<file path="config.mk">
export PLATFORM = asap7
export DESIGN_NAME = kuz_core_arbiter_flat
export DESIGN_NICKNAME = d
export VERILOG_FILES = /design/src/rtl/kuz_core_arbiter_if.sv /design/src/rtl/kuz_core_arbiter.sv /design/src/flat_wrapper.sv
export SDC_FILE = /design/constraint.sdc
export NUM_CORES = 1
export LEC_CHECK = 0
export ABC_AREA = 1
export BUFFER_PORTS_ARGS = -buffer_cell BUFx2_ASAP7_75t_R
export CAP_MARGIN = 5
export CORE_AREA = 1 1 21.9 22.1
export CORNER = TC
export DETAILED_ROUTE_END_ITERATION = 8
export DIE_AREA = 0 0 22.9 23.1
export PLACE_DENSITY = 0.78
export SLEW_MARGIN = 20
export SYNTH_ARGS = -nofsm -noshare
export SYNTH_HDL_FRONTEND = slang
export SYNTH_SLANG_ARGS = --single-unit
</file>
<file path="constraint.sdc">
# times in ps, capacitances in fF
create_clock -name i_clk -period 350 [get_ports i_clk]
set_input_delay 87.5 -clock i_clk [delete_from_list [all_inputs] [get_ports i_clk]]
set_output_delay 87.5 -clock i_clk [all_outputs]
set_load 1 [all_outputs]
</file>
<file path="src/rtl/kuz_core_arbiter_if.sv">
// Requester and response handshake bundle shared by the two block sources,
// the result consumer and the Kuznyechik core arbiter.
interface kuz_core_arbiter_if;
    logic         req0_valid;
    logic [127:0] req0_data;
    logic         req0_ready;
    logic         req1_valid;
    logic [127:0] req1_data;
    logic         req1_ready;
    logic         rsp_valid;
    logic         rsp_id;
    logic [127:0] rsp_data;
    logic         rsp_err;
    logic         rsp_ready;

    modport slave (
        input  req0_valid, req0_data, req1_valid, req1_data, rsp_ready,
        output req0_ready, req1_ready, rsp_valid, rsp_id, rsp_data, rsp_err
    );

    modport master (
        output req0_valid, req0_data, req1_valid, req1_data, rsp_ready,
        input  req0_ready, req1_ready, rsp_valid, rsp_id, rsp_data, rsp_err
    );
endinterface

</file>
<file path="src/rtl/kuz_core_arbiter.sv">
// Round-robin sharing of one Kuznyechik core between two requesters, with
// per-job timeout and ID-tagged responses.
//
// state  | meaning
// S_IDLE | core disabled, waiting to grant a requester
// S_RUN  | core enabled with the latched block, waiting for finish or timeout
// S_RESP | result held on the response port until the consumer takes it
module kuz_core_arbiter #(
    parameter int unsigned TIMEOUT = 64
) (
    input  logic                i_clk,
    input  logic                i_rst,
    kuz_core_arbiter_if.slave   bus,
    output logic                o_core_enable,
    output logic [127:0]        o_core_input,
    input  logic [127:0]        i_core_output,
    input  logic                i_core_finish,
    output logic                o_busy,
    output logic [15:0]         o_done_count
);

    typedef enum logic [1:0] {
        S_IDLE = 2'd0,
        S_RUN  = 2'd1,
        S_RESP = 2'd2
    } state_t;

    localparam logic [7:0] TMO_LAST = 8'(TIMEOUT - 1);

    state_t       r_state;
    state_t       w_state_nxt;
    logic         r_last_grant;
    logic         r_job_id;
    logic [127:0] r_job_data;
    logic [127:0] r_rsp_data;
    logic         r_rsp_err;
    logic [7:0]   r_tmo_cnt;
    logic [15:0]  r_done_count;

    logic         w_gnt_valid;
    logic         w_gnt_id;
    logic         w_accept;
    logic         w_finish;
    logic         w_timeout;
    logic         w_rsp_take;

    // Tie goes to whoever did not win last; a lone requester always wins.
    always_comb begin
        w_gnt_valid = bus.req0_valid | bus.req1_valid;
        w_gnt_id    = (bus.req0_valid & bus.req1_valid) ? ~r_last_grant : bus.req1_valid;
        w_accept    = (r_state == S_IDLE) & w_gnt_valid & ~i_rst;
        w_finish    = (r_state == S_RUN) & i_core_finish;
        w_timeout   = (r_state == S_RUN) & (r_tmo_cnt == TMO_LAST);
        w_rsp_take  = (r_state == S_RESP) & bus.rsp_ready;
    end

    always_ff @(posedge i_clk) begin
        if (i_rst) begin
            r_state <= S_IDLE;
        end else begin
            r_state <= w_state_nxt;
        end
    end

    always_comb begin
        w_state_nxt = r_state;
        case (r_state)
            S_IDLE: begin
                if (w_accept) w_state_nxt = S_RUN;
            end
            S_RUN: begin
                if (w_finish || w_timeout) w_state_nxt = S_RESP;
            end
            S_RESP: begin
                if (w_rsp_take) w_state_nxt = S_IDLE;
            end
            default: w_state_nxt = S_IDLE;
        endcase
    end

    always_ff @(posedge i_clk) begin
        if (i_rst) begin
            r_last_grant <= 1'b1;
            r_job_id     <= 1'b0;
            r_job_data   <= '0;
            r_rsp_data   <= '0;
            r_rsp_err    <= 1'b0;
            r_tmo_cnt    <= '0;
            r_done_count <= '0;
        end else begin
            if (w_accept) begin
                r_job_data   <= w_gnt_id ? bus.req1_data : bus.req0_data;
                r_job_id     <= w_gnt_id;
                r_last_grant <= w_gnt_id;
                r_tmo_cnt    <= '0;
            end
            if (r_state == S_RUN) begin
                r_tmo_cnt <= r_tmo_cnt + 8'd1;
                // A finish in the timeout cycle still delivers the ciphertext.
                if (w_finish) begin
                    r_rsp_data <= i_core_output;
                    r_rsp_err  <= 1'b0;
                end else if (w_timeout) begin
                    r_rsp_data <= '0;
                    r_rsp_err  <= 1'b1;
                end
            end
            if (w_rsp_take) begin
                r_done_count <= r_done_count + 16'd1;
            end
        end
    end

    assign bus.req0_ready = w_accept & ~w_gnt_id;
    assign bus.req1_ready = w_accept & w_gnt_id;
    assign bus.rsp_valid  = (r_state == S_RESP);
    assign bus.rsp_id     = r_job_id;
    assign bus.rsp_data   = r_rsp_data;
    assign bus.rsp_err    = r_rsp_err;

    assign o_core_enable  = (r_state == S_RUN);
    assign o_core_input   = r_job_data;
    assign o_busy         = (r_state != S_IDLE);
    assign o_done_count   = r_done_count;

endmodule

</file>
<file path="src/flat_wrapper.sv">
// flat-port wrapper written by rule: the top's interface ports become plain ports
module kuz_core_arbiter_flat 
#(
    parameter int unsigned TIMEOUT = 64
)
  (i_clk, i_rst, o_core_enable, o_core_input, i_core_output, i_core_finish, o_busy, o_done_count, bus_req0_valid, bus_req0_data, bus_req1_valid, bus_req1_data, bus_rsp_ready, bus_req0_ready, bus_req1_ready, bus_rsp_valid, bus_rsp_id, bus_rsp_data, bus_rsp_err);
  kuz_core_arbiter_if bus_i ();
  input  logic i_clk;
  input  logic i_rst;
  output logic o_core_enable;
  output logic [127:0] o_core_input;
  input  logic [127:0] i_core_output;
  input  logic i_core_finish;
  output logic o_busy;
  output logic [15:0] o_done_count;
  input wire logic [$bits(bus_i.req0_valid)-1:0] bus_req0_valid;
  input wire logic [$bits(bus_i.req0_data)-1:0] bus_req0_data;
  input wire logic [$bits(bus_i.req1_valid)-1:0] bus_req1_valid;
  input wire logic [$bits(bus_i.req1_data)-1:0] bus_req1_data;
  input wire logic [$bits(bus_i.rsp_ready)-1:0] bus_rsp_ready;
  output wire logic [$bits(bus_i.req0_ready)-1:0] bus_req0_ready;
  output wire logic [$bits(bus_i.req1_ready)-1:0] bus_req1_ready;
  output wire logic [$bits(bus_i.rsp_valid)-1:0] bus_rsp_valid;
  output wire logic [$bits(bus_i.rsp_id)-1:0] bus_rsp_id;
  output wire logic [$bits(bus_i.rsp_data)-1:0] bus_rsp_data;
  output wire logic [$bits(bus_i.rsp_err)-1:0] bus_rsp_err;
  assign bus_i.req0_valid = bus_req0_valid;
  assign bus_i.req0_data = bus_req0_data;
  assign bus_i.req1_valid = bus_req1_valid;
  assign bus_i.req1_data = bus_req1_data;
  assign bus_i.rsp_ready = bus_rsp_ready;
  assign bus_req0_ready = bus_i.req0_ready;
  assign bus_req1_ready = bus_i.req1_ready;
  assign bus_rsp_valid = bus_i.rsp_valid;
  assign bus_rsp_id = bus_i.rsp_id;
  assign bus_rsp_data = bus_i.rsp_data;
  assign bus_rsp_err = bus_i.rsp_err;
  kuz_core_arbiter #(.TIMEOUT(TIMEOUT)) u_core (.i_clk(i_clk), .i_rst(i_rst), .bus(bus_i), .o_core_enable(o_core_enable), .o_core_input(o_core_input), .i_core_output(i_core_output), .i_core_finish(i_core_finish), .o_busy(o_busy), .o_done_count(o_done_count));
endmodule
</file>
==> results.py, run 1 <==
metrics = {
    "yosys": {
        "synth.avg_cell_area_sq_um": 0.120,
        "ys_seq_area_share_pct": 41.1,
        "synth_cell_types": 27,
        "synth_area_sq_um": 202,
        "syn_nets": 2070,
        "syn_inst": 1680,
        "yosys_warnings": 1,
        "synth-seq-cells": 285,
    },
    "routing": {
        "drc_errors": 0,
        "viasPerCell": 6.73,
        "num_vias": 16861,
        "drtPass1Iterations": 4,
        "wirelength_um": 5980,
        "final_antenna_net_count": 0,
        "wl_per_cell_um": 2.38,
        "drtIter0Drc": 362,
    },
    "floorplan": {
        "die_h_um": 23.1,
        "die_w_um": 22.9,
        "core_area_sq_um": 433,
        "start_util_pct": 46.7,
        "ioPinCount": 669,
        "die_area_sq_um": 529,
        "row_count": 77,
    },
    "placement": {
        "io_buffers": 668,
        "place.gp.congestion": 0.593,
        "hpwl_um": 4700,
    },
    "cts": {
        "cts.sinks": 285,
        "clk_latency_ps": 98,
        "clock_path_buffers": 3,
        "cts_tree": "built",
        "cts_root_buf": "BUFx4",
        "cts_buffers": 37,
        "clk_pin_slew_ps": 14,
        "cts_htree_levels": 2,
    },
    "timing": {
        "slew-limit-headroom_pct": 29.9,
        "setup_viol": 2,
        "max_clock_freq_mhz": 2850,
        "fin_crit_sh_pct": 100,
        "hold_viol_final": 0,
        "drv_slew": 0,
        "finalClockSkew_ps": 6.54,
        "whs_ps": 10.5,
        "setup_slack_ps": -1.41,
        "period_needed_ps": 351,
        "rsz0062_at_grt": "yes",
        "worst_pin_slew_ps": 224,
    },
    "critical_path": {
        "critPathSlowestCell": "DFFHQNx2",
        "startpoint": "u_core.r_state[0]$_SDFFE_PP0P_",
        "crit_required_ps": 263,
        "crit_type": "reg -> out",
        "r2r_slack_ps": 14,
        "ff2ff_path_depth": 8,
        "cp-end-kind": "output pin",
        "worstReg2RegStart": "u_core.r_state[0]$_SDFFE_PP0P_",
        "worst-endpoint-arrival_ps": 264,
        "cp_max_fo": 3,
        "cp-start-kind": "flip-flop",
        "critPathMaxStageDelay_ps": 66,
        "cp_cell_sequence": "NAND2x2 -> AO21x2 -> NOR2x2 -> AND2x4 -> BUFx6f",
    },
    "job": {
        "drv_cap": 0,
    },
    "final_layout": {
        "syn2layout_area_growth_pct": 29.1,
        "final_common_cell": "BUFx2",
        "layout-drive-gt1-share_pct": 38.1,
        "utilization_pct": 60.3,
        "final_cell_mix": "BUFx2, NAND2x1, INVx1",
        "n_antenna_cell": 0,
        "nets": 2721,
    },
    "min_path": {
        "hold_path_depth": 3,
        "min_path_type": "in -> reg",
        "min_from": "bus_req0_data[111]",
    },
    "power": {
        "power_frac_comb_pct": 25.6,
        "leakage_nw": 249,
        "clockPowerShare_pct": 30.1,
        "ir_drop_mv": 4.36,
        "p_sw_mw": 0.742,
        "p_per_area_nw_per_um2": 9730,
        "p_seq_share_pct": 44.3,
        "p_sw_share_pct": 29.2,
        "internal_power_mw": 1.80,
    },
    "global_routing": {
        "grt_first_pass_wirelength_um": 8840,
        "grt_use_total_pct": 13.2,
        "grt_max_degree": 85,
        "overflow": 0,
        "first_global_vias": 16017,
    },
    "run_status": {
        "violations": "setup timing",
        "outcome": "finished with violations",
    },
}
-- repair_timing --
item                                    CTS  global route
gates resized for setup                   9             1
setup buffers                             5             2
pin swaps                                 4             3
hold buffers                              0             0
endpoints found under the setup margin    3             4
cloned                                    0             0
-- stage by stage --
stage	setup WS, ps	total power [mW]	setup TNS (ps)	cells	instance area [sq um]
6_report	-1.41	2.54	-1.98	2507	261
3_5_place_dp	16.8	1.80	0	2439	252
3_3_place_gp	19.3	1.79	0	2439	252
4_1_cts	-13.9	2.55	-27.2	2505	261
2_1_floorplan	15.3	1.59	0	1680	202
5_1_grt	-17.1	2.61	-36.9	2507	261
-- logic make-up (layout without fill, tap and decap cells) --
group / Yosys count / in the layout / synth area share [%]
AND/OR/NAND/NOR: 566 / 566 / 25.0
AO/OA/AOI/OAI: 420 / 420 / 22.8
buffers and inverters: 408 / 1081 / 11.0
flip-flops: 285 / 285 / 41.1
XOR/XNOR: 1 / 1 / 0.0792
-- layer usage --
layer | wire, um | global-route usage (%) | share of wire (%)
M5 | 604 | 7.53 | 10
M3 | 2570 | 24.1 | 43
M7 | 0 | 0 | 0
M4 | 924 | 7.83 | 15
M6 | 0 | 0 | 0
M2 | 1870 | 25.9 | 31
-- registers in the layout, summed over array words and instances (netlist names) --
register	flops
u_core.bus.rsp_id	1
u_core.bus.rsp_data	128
u_core.r_tmo_cnt	8
u_core.bus.rsp_err	1
u_core.o_core_input	128
u_core.r_last_grant	1
u_core.r_state	2
u_core.o_done_count	16
-- final cells by class --
class | instances | area (sq um)
repair buffers | 723 | 55.2
clock buffers | 59 | 8.05
inverters | 297 | 13.0
clock inverters | 2 | 0.146
flip-flops and latches | 285 | 83.1
well taps | 154 | 4.49
fillers | 2250 | 172
multi-input cells | 987 | 97.2
-- power groups by stage --
stage          clock network [mW]  registers (mW)  logic (mW)
2_1_floorplan                   0            1.16       0.432
3_3_place_gp                    0            1.16       0.635
3_5_place_dp                    0            1.16       0.640
4_1_cts                     0.768            1.13       0.651
5_1_grt                     0.801            1.13       0.681
6_report                    0.765            1.13       0.650
-- synthesized netlist by cell type (all sizes together) --
cell	count	share of area (%)
AND2	5	0.22
AND3	103	4.5
AND4	1	0.050
AO21	96	4.1
AOI21	182	10
AOI211	3	0.26
AOI22	40	2.9
BUF	111	4.6
DFFHQN	285	41
INV	297	6.4
NAND2	328	14
NAND3	4	0.38
NOR2	115	5.1
NOR3	4	0.32
OA21	90	4.5
OA211	1	0.058
OAI21	8	0.46
OR2	1	0.043
OR3	5	0.22
XOR2	1	0.079
-- critical path, delay by kind of cell, from the launching register on --
family,cells,cell delay (ps)
buffers and inverters,1,17
AOI/OAI and AO/OA,1,24
DFF,1,66
and+or+nand+nor,3,56
-- final timing paths --
kind / to
max: bus_req1_ready
min: u_core.o_core_input[111]$_SDFFE_PP0P_
max reg2reg: u_core.o_core_input[107]$_SDFFE_PP0P_
min reg2reg: u_core.r_last_grant$_SDFFE_PP1P_
(Power assumes the default switching activity.)
==> run 2: changes to the inputs <==
--- a/config.mk
+++ b/config.mk
@@ -8,11 +8,11 @@
 export ABC_AREA = 1
 export BUFFER_PORTS_ARGS = -buffer_cell BUFx2_ASAP7_75t_R
 export CAP_MARGIN = 5
-export CORE_AREA = 1 1 21.9 22.1
+export CORE_MARGIN = 2
+export CORE_UTILIZATION = 50
 export CORNER = TC
 export DETAILED_ROUTE_END_ITERATION = 8
-export DIE_AREA = 0 0 22.9 23.1
-export PLACE_DENSITY = 0.78
+export PLACE_DENSITY = 0.83
 export SLEW_MARGIN = 20
 export SYNTH_ARGS = -nofsm -noshare
 export SYNTH_HDL_FRONTEND = slang
==> results.py, run 2 (synthesis results as in run 1) <==
metrics = {
    "run_status": {
        "outcome": "finished with violations",
        "violations": "setup timing",
    },
    "min_path": {
        "min_path_type": "in -> reg",
        "min_to": "u_core.o_core_input[93]$_SDFFE_PP0P_",
        "hold_path_depth": 3,
        "min_from": "bus_req0_data[93]",
    },
    "power": {
        "leakage_nw": 250,
        "p_per_area_nw_per_um2": 9720,
        "power_mw": 2.54,
        "ir_drop_mv": 3.63,
    },
    "placement": {
        "dp_slack_ps": 23.2,
        "place.gp.congestion": 0.605,
        "io_buffers": 668,
        "hpwl_um": 5260,
        "placed_cells": 2412,
    },
    "global_routing": {
        "first_global_vias": 15796,
        "grt_use_total_pct": 13.0,
        "grt_max_degree": 130,
        "overflow": 0,
        "grt_first_pass_wirelength_um": 9460,
    },
    "critical_path": {
        "cp_max_fo": 3,
        "worst-endpoint-arrival_ps": 271,
        "critPathSlowestCell": "DFFHQNx2",
        "crit_required_ps": 263,
        "cp-end-kind": "output pin",
        "reg2reg_to": "u_core.bus.rsp_data[52]$_SDFFE_PP0P_",
        "cp-start-kind": "flip-flop",
        "ff2ff_path_depth": 9,
        "r2r_slack_ps": 19,
        "crit_type": "reg -> out",
        "cp_cell_sequence": "NAND2x2 -> AO21x1 -> NOR2x1 -> AND2x2 -> BUFx3",
        "worstReg2RegStart": "u_core.r_tmo_cnt[0]$_SDFFE_PP0P_",
        "critPathMaxStageDelay_ps": 66,
    },
    "cts": {
        "cts_tree": "built",
        "cts.sinks": 285,
        "cts_root_buf": "BUFx4",
        "clock_path_buffers": 3,
        "cts_htree_levels": 2,
        "clk_latency_ps": 99,
        "clk_pin_slew_ps": 16,
        "cts_buffers": 36,
    },
    "routing": {
        "drtIter0Drc": 421,
        "num_vias": 17031,
        "wl_m4_um": 1140,
        "drtPass1Iterations": 4,
        "drc_errors": 0,
        "wirelength_um": 6600,
        "final_antenna_net_count": 0,
        "wl_per_cell_um": 2.66,
        "wl_m2_um": 1950,
        "wl_m3_um": 2720,
        "viasPerCell": 6.86,
    },
    "timing": {
        "setup_slack_ps": -8.79,
        "fin_crit_sh_pct": 103,
        "period_needed_ps": 359,
        "whs_ps": 9.64,
        "worst_pin_slew_ps": 206,
        "finalClockSkew_ps": 7.57,
        "hold_viol_final": 0,
        "rsz0062_at_grt": "yes",
        "drv_slew": 0,
        "slew-limit-headroom_pct": 35.6,
        "setup_viol": 2,
        "max_clock_freq_mhz": 2790,
    },
    "job": {
        "drv_cap": 0,
    },
    "floorplan": {
        "ioPinCount": 669,
        "die_w_um": 24.1,
        "row_count": 73,
        "start_util_pct": 51.3,
        "die_area_sq_um": 582,
        "core_area_sq_um": 395,
        "die_h_um": 24.1,
    },
    "final_layout": {
        "layout-drive-gt1-share_pct": 37.6,
        "nets": 2707,
        "n_antenna_cell": 0,
        "final_cell_mix": "BUFx2, NAND2x1, INVx1",
        "final_common_cell": "BUFx2",
        "utilization_pct": 66.1,
        "fill_cells": 2023,
        "final_cells": 2481,
        "syn2layout_area_growth_pct": 28.9,
    },
}
==> run 2: worst max path at each step <==
stage	from	to	slack [ps]	depth (start not counted)
after CTS	u_core.r_state[0]$_SDFFE_PP0P_	bus_req1_ready	-20	5
after detailed placement	bus_req1_valid	u_core.o_core_input[59]$_SDFFE_PP0P_	23	8
final	u_core.r_state[0]$_SDFFE_PP0P_	bus_req0_ready	-9	5
after global placement	bus_req1_valid	u_core.o_core_input[55]$_SDFFE_PP0P_	28	8
after floorplan	bus_req0_valid	bus_req1_ready	15	7
after global routing	u_core.r_state[0]$_SDFFE_PP0P_	bus_req0_ready	-26	5
==> run 2: per-layer routing <==
layer	track usage (%)	share of wire, %	vias up
M7	0	0	-
M6	0	0.030	0
M5	8.85	12	2
M4	9.03	17	485
M3	23.1	41	1477
M2	23.9	30	8564
M1	-	-	6503
==> run 2: critical path, delay by kind of cell, from the launching register on <==
family                 cells  cell delay (ps)
flip-flops                 1               66
AND/OR/NAND/NOR            3               64
AO/OA/AOI/OAI              1               23
buffers and inverters      1               19
==> run 2: per-stage QoR <==
stage               cell area (sq um)  setup TNS, ps
finish                            261          -16.3
global route                      261          -57.6
CTS                               259          -36.9
detailed placement                251              0
global placement                  251              0
floorplan                         202              0
==> run 2: what timing repair did <==
action | 4_1_cts | 5_1_grt
endpoints found under the hold margin | 0 | 1
hold buffers | 0 | 1
pin swaps | 4 | 5
gates resized for setup | 6 | 8
gates cloned | 0 | 1
setup buffers | 4 | 5
setup endpoints to repair | 3 | 47
==> run 2: layout make-up <==
type	count	area (sq um)	share of cell area, %
Tap cell	146	4.26	1.63
Clock buffer	54	7.74	2.97
Inverter	297	13.1	5.02
Timing Repair Buffer	710	55.4	21.2
Multi-Input combinational cell	987	97.2	37.2
Clock inverter	2	0.146	0.0559
Sequential cell	285	83.1	31.8
==> run 2: power breakdown <==
part / switching, mW / internal (mW) / leakage [nW]
Combinational: 0.358 / 0.296 / 177
Sequential: 0.0356 / 1.09 / 63.3
Clock: 0.347 / 0.406 / 10.2
Total: 0.741 / 1.79 / 250
==> run 3: changes to the inputs <==
--- a/config.mk
+++ b/config.mk
@@ -6,13 +6,14 @@
 export NUM_CORES = 1
 export LEC_CHECK = 0
 export ABC_AREA = 1
-export BUFFER_PORTS_ARGS = -buffer_cell BUFx2_ASAP7_75t_R
+export BUFFER_PORTS_ARGS = -buffer_cell BUFx4_ASAP7_75t_R
 export CAP_MARGIN = 5
 export CORE_MARGIN = 2
 export CORE_UTILIZATION = 50
 export CORNER = TC
 export DETAILED_ROUTE_END_ITERATION = 8
 export PLACE_DENSITY = 0.83
+export RECOVER_POWER = 25
 export SLEW_MARGIN = 20
 export SYNTH_ARGS = -nofsm -noshare
 export SYNTH_HDL_FRONTEND = slang
==> results.py, run 3 (synthesis results as in run 1) <==
metrics = {
    "routing": {
        "viasPerCell": 6.77,
        "drtIter0Drc": 350,
        "wirelength_um": 6790,
        "drtPass1Iterations": 4,
        "drc_errors": 0,
        "final_antenna_net_count": 0,
        "wl_per_cell_um": 2.73,
        "num_vias": 16839,
    },
    "cts": {
        "clk_latency_ps": 98,
        "cts_buffers": 36,
        "clk_pin_slew_ps": 15,
        "cts_root_buf": "BUFx4",
        "cts_tree": "built",
        "cts_htree_levels": 2,
        "cts_hold_buf": 0,
        "clock_path_buffers": 3,
        "cts.sinks": 285,
    },
    "final_layout": {
        "syn2layout_area_growth_pct": 38.6,
        "final_area_sq_um": 280,
        "final_common_cell": "BUFx4",
        "final_cells": 2486,
        "final_cell_mix": "BUFx4, NAND2x1, INVx1",
        "nets": 2708,
        "utilization_pct": 71.0,
        "n_antenna_cell": 0,
        "layout-drive-gt1-share_pct": 37.6,
    },
    "global_routing": {
        "grt_use_total_pct": 13.5,
        "grt_first_pass_wirelength_um": 9690,
        "grt_max_degree": 130,
        "overflow": 0,
        "first_global_vias": 15731,
    },
    "critical_path": {
        "crit_type": "reg -> out",
        "cp_max_fo": 4,
        "worst-endpoint-arrival_ps": 273,
        "crit_buf_inv": 1,
        "cp-end-kind": "output pin",
        "cp_cell_sequence": "NAND2x2 -> AO21x1 -> NOR2x1 -> AND2x2 -> BUFx6f",
        "critPathSlowestCell": "DFFHQNx2",
        "cp-start-kind": "flip-flop",
        "cp_top_family": "simple AND/OR/NAND/NOR gates",
        "critPathMaxStageDelay_ps": 66,
        "crit_required_ps": 263,
    },
    "placement": {
        "hpwl_um": 5410,
        "dp_slack_ps": 24.7,
        "dpl-instance-area_sq_um": 270,
        "place.gp.congestion": 0.606,
        "io_buffers": 668,
        "placed_cells": 2414,
    },
    "timing": {
        "finalClockSkew_ps": 6.02,
        "setup_slack_ps": -10.6,
        "period_needed_ps": 361,
        "max_clock_freq_mhz": 2770,
        "slew-limit-headroom_pct": 27.8,
        "setup_viol": 54,
        "drv_slew": 0,
        "fin_crit_sh_pct": 103,
        "rsz0062_at_grt": "yes",
        "hold_viol_final": 0,
        "worst_pin_slew_ps": 231,
    },
    "floorplan": {
        "ioPinCount": 669,
        "start_util_pct": 51.3,
        "die_area_sq_um": 582,
        "die_h_um": 24.1,
        "die_w_um": 24.1,
        "core_area_sq_um": 395,
        "row_count": 73,
    },
    "run_status": {
        "violations": "setup timing",
        "outcome": "finished with violations",
    },
    "min_path": {
        "min_path_type": "in -> reg",
    },
    "job": {
        "drv_cap": 0,
    },
    "power": {
        "ir_drop_mv": 3.60,
        "p_per_area_nw_per_um2": 9430,
        "leakage_nw": 293,
        "power_mw": 2.64,
    },
}
run 3: per-layer routing:
layer	up-vias	track usage, %	wire (um)
M1	6509	-	-
M2	8506	23.6	1950
M3	1340	23.4	2750
M4	484	11.0	1220
M5	0	9.64	868
M6	0	0	0
M7	-	0	0
run 3: path summary, 6_finish.rpt:
check | end | slack (ps) | start | cells after the start
worst min-delay path | u_core.o_core_input[1]$_SDFFE_PP0P_ | 11 | i_rst | 2
worst max-delay path | bus_req0_ready | -11 | u_core.r_state[0]$_SDFFE_PP0P_ | 5
worst min register to register | u_core.r_last_grant$_SDFFE_PP1P_ | 53 | u_core.r_last_grant$_SDFFE_PP1P_ | 1
worst max register to register | u_core.bus.rsp_data[44]$_SDFFE_PP0P_ | -7 | u_core.r_state[1]$_SDFFE_PP0P_ | 10
run 3: report_power, final:
group          switching [mW]  total [mW]  internal (mW)  leakage, nW
Clock                   0.348       0.778          0.430         10.7
Sequential             0.0348        1.13           1.09         63.3
Combinational           0.358       0.739          0.381          219
Total                   0.741        2.64           1.90          293
run 3: per-stage QoR:
step           hold slack, ps  TNS (ps)
6_report                 11.0      -171
5_1_grt                  1.51     -1149
4_1_cts                  5.71     -30.5
3_5_place_dp             53.4         0
3_3_place_gp             52.6         0
2_1_floorplan            51.3         0
run 3: worst register-to-register path, stage delays in order, from the launching register on:
cell and delay [ps]:
DFFHQNx2 66, BUFx2 25, BUFx2 30, INVx4 13, NOR2x2 13, BUFx2 29, AND3x1 25, AOI21x1 39
BUFx3 59, NAND2x1 29, AOI21x1 15
run 3: what timing repair did:
item	in CTS	in global routing
setup buffers	5	5
resized for setup	7	13
pin swaps	4	3
setup endpoints to repair	3	4
run 3: area by class of cell:
type / instances / area (sq um)
Sequential cell: 285 / 83.1
Tap cell: 146 / 4.26
Clock buffer: 60 / 8.31
Multi-Input combinational cell: 987 / 97.0
Inverter: 297 / 13.1
Timing Repair Buffer: 711 / 74.6
Fill cell: 2041 / 114
